## src/rtl/usr_pkg.sv

```systemverilog
// Shared types and encodings for the universal shift-register sequencer.
package usr_pkg;

    typedef enum logic [1:0] {
        IDLE     = 2'd0,
        TX_SHIFT = 2'd1,
        RX_SHIFT = 2'd2,
        RX_DONE  = 2'd3
    } state_e;

    localparam logic [1:0] SEL_HOLD = 2'b00;
    localparam logic [1:0] SEL_SHR  = 2'b01;
    localparam logic [1:0] SEL_SHL  = 2'b10;
    localparam logic [1:0] SEL_LOAD = 2'b11;

    typedef enum logic {
        GNT_TX = 1'b0,
        GNT_RX = 1'b1
    } gnt_e;

endpackage

```

## src/rtl/usr_rr_arb.sv

```systemverilog
// Two-requester round-robin arbiter; prio points at the requester that wins a tie.
module usr_rr_arb
    import usr_pkg::*;
(
    input  logic clk,
    input  logic rst_n,
    input  logic en,
    input  logic req_tx,
    input  logic req_rx,
    output logic gnt_valid,
    output gnt_e gnt
);

    gnt_e prio_q, prio_d;

    always_ff @(posedge clk or negedge rst_n) begin
        if (!rst_n) begin
            prio_q <= GNT_TX;
        end else begin
            prio_q <= prio_d;
        end
    end

    always_comb begin
        gnt_valid = 1'b0;
        gnt       = GNT_TX;
        prio_d    = prio_q;
        if (en && (req_tx || req_rx)) begin
            gnt_valid = 1'b1;
            if (req_tx && (!req_rx || prio_q == GNT_TX)) begin
                gnt = GNT_TX;
            end else begin
                gnt = GNT_RX;
            end
            // Any grant hands priority to the other side, contested or not.
            prio_d = (gnt == GNT_TX) ? GNT_RX : GNT_TX;
        end
    end

endmodule

```

## src/rtl/usr_seq_ctrl.sv

```systemverilog
// Sequencer time-sharing one universal shift register between a TX serializer
// and an RX deserializer, with round-robin arbitration in IDLE.
module usr_seq_ctrl
    import usr_pkg::*;
#(
    parameter int WIDTH = 4,
    parameter int CNT_W = 3
) (
    input  logic             clk,
    input  logic             rst,
    input  logic             tx_valid,
    input  logic [WIDTH-1:0] tx_data,
    input  logic             tx_msb_first,
    output logic             tx_ready,
    output logic             ser_out,
    output logic             ser_out_valid,
    input  logic             rx_start,
    input  logic             rx_bit_valid,
    input  logic             rx_bit,
    input  logic             rx_abort,
    output logic [WIDTH-1:0] rx_data,
    output logic             rx_data_valid,
    output logic             busy,
    output logic [1:0]       sr_sel,
    output logic [WIDTH-1:0] sr_d,
    output logic             sr_sin_left,
    output logic             sr_sin_right,
    input  logic [WIDTH-1:0] sr_q
);

    localparam logic [CNT_W-1:0] CNT_LAST = CNT_W'(WIDTH - 1);

    state_e           state_q, state_d;
    logic [CNT_W-1:0] cnt_q, cnt_d;
    logic             dir_q, dir_d;
    logic [WIDTH-1:0] rx_data_q, rx_data_d;
    logic             rx_data_valid_q, rx_data_valid_d;

    logic arb_en;
    logic gnt_valid;
    gnt_e gnt;

    // Gating with rst keeps tx_ready and the load strobe low while reset is held.
    assign arb_en = rst && (state_q == IDLE);

    usr_rr_arb u_arb (
        .clk       (clk),
        .rst_n     (rst),
        .en        (arb_en),
        .req_tx    (tx_valid),
        .req_rx    (rx_start),
        .gnt_valid (gnt_valid),
        .gnt       (gnt)
    );

    always_ff @(posedge clk or negedge rst) begin
        if (!rst) begin
            state_q         <= IDLE;
            cnt_q           <= '0;
            dir_q           <= 1'b0;
            rx_data_q       <= '0;
            rx_data_valid_q <= 1'b0;
        end else begin
            state_q         <= state_d;
            cnt_q           <= cnt_d;
            dir_q           <= dir_d;
            rx_data_q       <= rx_data_d;
            rx_data_valid_q <= rx_data_valid_d;
        end
    end

    always_comb begin
        state_d         = state_q;
        cnt_d           = cnt_q;
        dir_d           = dir_q;
        rx_data_d       = rx_data_q;
        rx_data_valid_d = 1'b0;
        sr_sel          = SEL_HOLD;
        sr_d            = '0;
        sr_sin_left     = 1'b0;
        sr_sin_right    = 1'b0;
        tx_ready        = 1'b0;
        ser_out         = 1'b0;
        ser_out_valid   = 1'b0;

        case (state_q)
            IDLE: begin
                if (gnt_valid) begin
                    sr_sel = SEL_LOAD;
                    cnt_d  = '0;
                    if (gnt == GNT_TX) begin
                        tx_ready = 1'b1;
                        sr_d     = tx_data;
                        dir_d    = tx_msb_first;
                        state_d  = TX_SHIFT;
                    end else begin
                        state_d = RX_SHIFT;
                    end
                end
            end
            TX_SHIFT: begin
                ser_out_valid = 1'b1;
                ser_out       = dir_q ? sr_q[WIDTH-1] : sr_q[0];
                sr_sel        = dir_q ? SEL_SHL : SEL_SHR;
                if (cnt_q == CNT_LAST) begin
                    cnt_d   = '0;
                    state_d = IDLE;
                end else begin
                    cnt_d = cnt_q + 1'b1;
                end
            end
            RX_SHIFT: begin
                if (rx_abort) begin
                    cnt_d   = '0;
                    state_d = IDLE;
                end else if (rx_bit_valid) begin
                    sr_sel       = SEL_SHR;
                    sr_sin_right = rx_bit;
                    if (cnt_q == CNT_LAST) begin
                        cnt_d   = '0;
                        state_d = RX_DONE;
                    end else begin
                        cnt_d = cnt_q + 1'b1;
                    end
                end
            end
            RX_DONE: begin
                rx_data_d       = sr_q;
                rx_data_valid_d = 1'b1;
                state_d         = IDLE;
            end
            default: begin
                cnt_d   = '0;
                state_d = IDLE;
            end
        endcase
    end

    assign busy          = (state_q != IDLE);
    assign rx_data       = rx_data_q;
    assign rx_data_valid = rx_data_valid_q;

endmodule

```

## config.mk

```make
export PLATFORM = ihp-sg13g2
export DESIGN_NAME = usr_seq_ctrl
export DESIGN_NICKNAME = d
export VERILOG_FILES = /design/src/rtl/usr_pkg.sv /design/src/rtl/usr_rr_arb.sv /design/src/rtl/usr_seq_ctrl.sv
export SDC_FILE = /design/constraint.sdc
export NUM_CORES = 1
export LEC_CHECK = 0
export ABC_AREA = 1
export BUFFER_PORTS_ARGS = -buffer_cell sg13g2_buf_4
export CELL_PAD_IN_SITES_DETAIL_PLACEMENT = 0
export CELL_PAD_IN_SITES_GLOBAL_PLACEMENT = 1
export CORE_AREA = 18 18 81 84
export DETAILED_ROUTE_END_ITERATION = 10
export DIE_AREA = 0 0 99 102
export PLACE_DENSITY_LB_ADDON = 0.1
export SETUP_SLACK_MARGIN = 0.15
export SYNTH_ARGS = -nofsm -noshare
export SYNTH_HDL_FRONTEND = slang
export SYNTH_SLANG_ARGS = --single-unit
export TNS_END_PERCENT = 50
```

## constraint.sdc

```tcl
create_clock -name clk -period 0.98 [get_ports clk]
set_input_delay 0.098 -clock clk [delete_from_list [all_inputs] [get_ports clk]]
set_output_delay 0.098 -clock clk [all_outputs]
set_load 0.01 [all_outputs]
```

==> results.toml, run 1 <==
[clock_tree]
clk_pin_slew_ns = 0.07
cts_buffer_depth = 2
numCtsBuffers = 3
cts_tree = "built"
cts_root_buffer = "buf_2"
clkLatencyLatePin_ns = 0.17
htreeDepth = 1
cts.sinks = 12
cts_hold_buf = 0

[route]
vias = 697
drc = 0
ant_nets = 0
totalWireLength_mm = 3.10
post_drt_via_cell_ratio = 4.98
drt-pass1-iter-count = 2
drt_iter0_drc = 21
routedWlPerCell_um = 22.1

[sta]
final_hold_viol_count = 0
max_freq_mhz = 1060
drv_fanout = 0
worst_pin_slew_ns = 0.222
clock_skew_ns = 0.00307
fin_crit_ns = 0.941
setup_viol = 0
finalWorstSetupSlack_ns = 0.0392
slew_viol_final = 0
fin_crit_sh = 0.960
rsz0062_at_grt = "yes"
maxSlewHeadroom = 0.911
tns_ns = 0

[final_layout]
finish.instance_area_mm2 = 0.00198
nFillCells = 252
area_delta_synth_final_pct = 59.1
drive_gt1_frac = 0.493
utilization = 0.495
multi_input_area_um2 = 626
final_nets = 158
regArea_um2 = 591
num_antenna_cells = 0

[floorplanning]
io_pins = 33
die_h_um = 102
chipWidth_um = 99
dieArea_mm2 = 0.0101
start_util = 0.311
core-area_mm2 = 0.00401
taps = 0
rows = 17

[yosys]
yosys.area_share.simple = 0.349
synth_seq_cells = 12
synthCells = 89
synth_mux_area_frac = 0.0437
yosys_warnings = 1
yosysSeqAreaShare = 0.472
synth_compound_area_frac = 0.0684
syn_area_per_cell_um2 = 14.0
synth_xor_area_frac = 0
synth_comb_area_leader = "simple AND/OR/NAND/NOR gates"
synth_nets = 105
netlist_area_mm2 = 0.00125
ys_types = 19

[global_routing]
grt_pass1_vias = 743
grt_remaining_overflow = 0
antenna_found_initial = 0
grt_start_max_net_pins = 9
grt.total_usage = 0.0433
grt_pass1_wl_mm = 4.72

[critical_path]
regToRegSetupSlack_ns = 0.05
cp-start-kind = "flip-flop"
crit_family = "simple AND/OR/NAND/NOR gates"
r2r-start = "state_q[0]"
cpMostUsedCell = "nor2_2"
crit_slowest_cell = "dfrbpq_2"
cp_max_fo = 4
critPathMaxStageDelay_ns = 0.23
rr_worst_depth = 9
path_class = "reg2out"
end_kind = "output pin"
arrival_ns = 0.84
r2r-end = "cnt_q[1]"
path_buf_inv = 2
required_ns = 0.88
cp_num_cells = 6
crit_chain = "nor2_2 > nand2_2 > nor2_2 > inv_4 > nor2b_1 > buf_4"

[min_path]
min_path_type = "in2reg"
hp-start = "tx_msb_first"
min_path_cells = 3
min_to = "dir_q"

[power]
p_total_mw = 2.21
vdd_ir_drop_max_mv = 6.06
p_leak_nw = 141
powerDensity_mw_per_mm2 = 1120

[placement]
io_buffers = 31
placed_cell_area_mm2 = 0.00170
dp_hpwl_mm = 2.34
gp_congestion = 0.477
place_ws_ns = 0.0974

[job]
cap_violations = 0

[status]
status = "finished clean"
-- layout by cell type, fill, tap and decap left out, drive strengths merged --
| master | count |
|---|---|
| mux2 | 3 |
| tielo | 1 |
| nand2b | 2 |
| o21ai | 6 |
| inv | 11 |
| nor2 | 13 |
| buf | 52 |
| a21o | 1 |
| dfrbpq | 12 |
| nand2 | 26 |
| nor2b | 7 |
| nand3 | 3 |
| a21oi | 2 |
| nor3 | 1 |
-- Yosys cell counts --
cell / number / area (um^2)
dfrbpq_1: 12 / 588
inv_1: 8 / 43.5
nand2_2: 2 / 21.8
nor2b_1: 7 / 63.5
a21oi_1: 2 / 18.1
nand3_1: 3 / 27.2
nor3_2: 1 / 16.3
nand2b_2: 1 / 14.5
nor2_2: 4 / 43.5
nand2b_1: 1 / 9.07
buf_1: 1 / 7.26
o21ai_1: 6 / 54.4
tielo: 1 / 7.26
nand2_1: 24 / 174
inv_4: 1 / 10.9
inv_2: 2 / 14.5
mux2_1: 3 / 54.4
a21o_1: 1 / 12.7
nor2_1: 9 / 65.3
-- cell type report --
type	instances	share of cell area
flip-flops and latches	12	0.298
clock buffers	3	0.0137
tie cells	1	0.00366
repair buffers	49	0.328
inverters	11	0.0403
multi-input cells	64	0.316
-- worst max-delay path by stage --
stage	from	end	slack (ns)
after global placement	state_q[0]	ser_out	0.10
final	state_q[1]	sr_d[2]	0.04
after floorplan	state_q[0]	sr_d[0]	0.21
after detailed placement	state_q[0]	sr_d[0]	0.1
after CTS	state_q[1]	sr_d[1]	0.02
after global routing	state_q[0]	sr_sel[1]	-0.02
-- sequential cells by signal, summed over array words and instances, names as in the netlist --
signal and flops:
rx_data 4, cnt_q 3, state_q 2, dir_q 1, rx_data_valid 1, u_arb.prio_q 1
-- per-layer routing --
layer	global-route usage	vias to the layer above	wire length, um
Metal5	0	-	0
Metal1	-	386	-
Metal2	0.114	307	1860
Metal4	0	0	10
Metal3	0.0643	4	1230
-- cells by family (layout without fill, tap and decap cells) --
family	count (synthesis)	in the layout
AO/OA/AOI/OAI	9	9
AND/OR/NAND/NOR	52	52
multiplexers	3	3
other	1	1
flip-flops	12	12
buffers and inverters	12	63
-- through the flow --
stage / std cells / hold slack (ns)
detailed placement: 121 / 0.264
floorplan: 89 / 0.195
finish: 140 / 0.106
global placement: 121 / 0.266
global route: 140 / 0.0810
CTS: 134 / 0.0904
-- report_power, final --
group / switching, mW / internal, mW
combinational: 0.478 / 0.570
sequential: 0.0799 / 0.926
clock: 0.0960 / 0.0613
-- repair_timing --
item                       4_1_cts  5_1_grt
hold endpoints to repair         0        0
pin swaps                        5        6
gates resized for setup          8       24
setup buffers                   10        6
cloned                           0        0
setup endpoints to repair       13       21
-- tightest hold or removal path: stages --
cell and delay [ns]:
buf_4 0.06, nand2_1 0.04, o21ai_1 0.04
Note: power is estimated with default switching activity, not from simulation.
==> run 2: changes to the inputs <==
CTS_BUF_LIST = sg13g2_buf_8 sg13g2_buf_16   (was unset)
SLEW_MARGIN = 20   (was unset)
==> run 2 against run 1 <==
  * Setup slack improved by 0.054 ns
  * Highest routed layer unchanged
  * Largest cell class is now multi-input gates
  * Register-to-register slack better by 0.06 ns
  * Worst hold slack better by 0.037 ns
  * Via count fell by 3.3%
==> results.toml, run 2 (same netlist as run 1, synthesis figures left out) <==
[critical_path]
arrival_ns = 0.79
required_ns = 0.88
path_class = "reg2out"
end_kind = "output pin"
regToRegSetupSlack_ns = 0.11
cp-start-kind = "flip-flop"
cp_max_fo = 5

[floorplanning]
dieArea_mm2 = 0.0101
die_h_um = 102
rows = 17
core-area_mm2 = 0.00401
taps = 0
chipWidth_um = 99
start_util = 0.311
io_pins = 33

[job]
cap_violations = 0

[clock_tree]
cts_buffer_depth = 2
cts.sinks = 12
cts_root_buffer = "buf_8"
clk_pin_slew_ns = 0.03
cts_hold_buf = 0
numCtsBuffers = 3
htreeDepth = 1
clkLatencyLatePin_ns = 0.12
cts_tree = "built"

[placement]
gp_congestion = 0.477
dp_hpwl_mm = 2.34
placed_cell_area_mm2 = 0.00170
io_buffers = 31
place_ws_ns = 0.0974

[sta]
final_hold_viol_count = 0
finalWorstSetupSlack_ns = 0.0933
tns_ns = 0
slew_viol_final = 0
rsz0062_at_grt = "yes"
worst_pin_slew_ns = 0.225
drv_fanout = 0
clock_skew_ns = 0.000980
maxSlewHeadroom = 0.910
max_freq_mhz = 1130
fin_crit_sh = 0.905
setup_viol = 0
fin_crit_ns = 0.887

[global_routing]
grt_remaining_overflow = 0
antenna_found_initial = 0
grt_pass1_wl_mm = 4.62
grt_pass1_vias = 722
grt_start_max_net_pins = 9
grt.total_usage = 0.0421

[status]
status = "finished clean"

[final_layout]
final_nets = 154
nFillCells = 259
area_delta_synth_final_pct = 56.0
mostFrequentLayoutCells = "buf_4, nand2_1, buf_1"
num_antenna_cells = 0
multi_input_area_um2 = 637
finish.instance_area_mm2 = 0.00195
utilization = 0.485
regArea_um2 = 591
final_common_cell = "buf_4"
largest_reg_flops = 4
drive_gt1_frac = 0.493

[route]
totalWireLength_mm = 2.95
drc = 0
drt-pass1-iter-count = 2
drt_iter0_drc = 16
post_drt_via_cell_ratio = 4.96
ant_nets = 0
vias = 674
routedWlPerCell_um = 21.7

[min_path]
min_path_type = "in2reg"

[power]
p_total_mw = 2.28
vdd_ir_drop_max_mv = 5.14
powerDensity_mw_per_mm2 = 1170
p_leak_nw = 141
## run 2: cell count changes in the layout (fill, tap and decap cells not counted), sizes merged
cell / delta
buf: -4
## run 2: layer usage
layer	global-route usage	vias up	routed length [um]
Metal5	0	-	0
Metal4	0	0	10
Metal3	0.0632	4	1190
Metal2	0.110	289	1750
Metal1	-	381	-
## run 2: area by class of cell
cell class	instances	area share
timing repair buffer	45	0.290
tie	1	0.00373
multi-input combinational	64	0.327
sequential	12	0.304
clock buffer	3	0.0364
inverter	11	0.0382
## run 2: path summary, 6_finish.rpt
check,start,endpoint,cells past startpoint
max in group asynchronous,rst,cnt_q[2],2
hold / removal,tx_msb_first,dir_q,3
min in group asynchronous,rst,state_q[1],1
setup / recovery,state_q[0],sr_d[2],6
setup reg to reg,state_q[0],dir_q,7
hold reg to reg,cnt_q[2],cnt_q[2],2
## run 2: through the flow
| step | hold slack, ns | cells |
|---|---|---|
| floorplan | 0.195 | 89 |
| global placement | 0.266 | 121 |
| detailed placement | 0.264 | 121 |
| CTS | 0.142 | 130 |
| global route | 0.139 | 136 |
| finish | 0.143 | 136 |
## run 2: power by group
group,switching (mW),internal (mW)
Clock,0.111,0.225
Sequential,0.0852,0.934
Combinational,0.438,0.490
Total,0.634,1.65
## run 2: timing repair
item	4_1_cts	5_1_grt
setup buffers	6	6
setup endpoints to repair	12	15
endpoints found under the hold margin	0	0
gates resized for setup	7	16
pin swaps	4	5
## run 2: critical path, stage by stage, from the launching register on
cell and delay (ns):
dfrbpq_2 0.21, nor2_2 0.08, nand2_2 0.06, nor2_2 0.09
inv_4 0.05, nor2b_1 0.06, buf_4 0.10
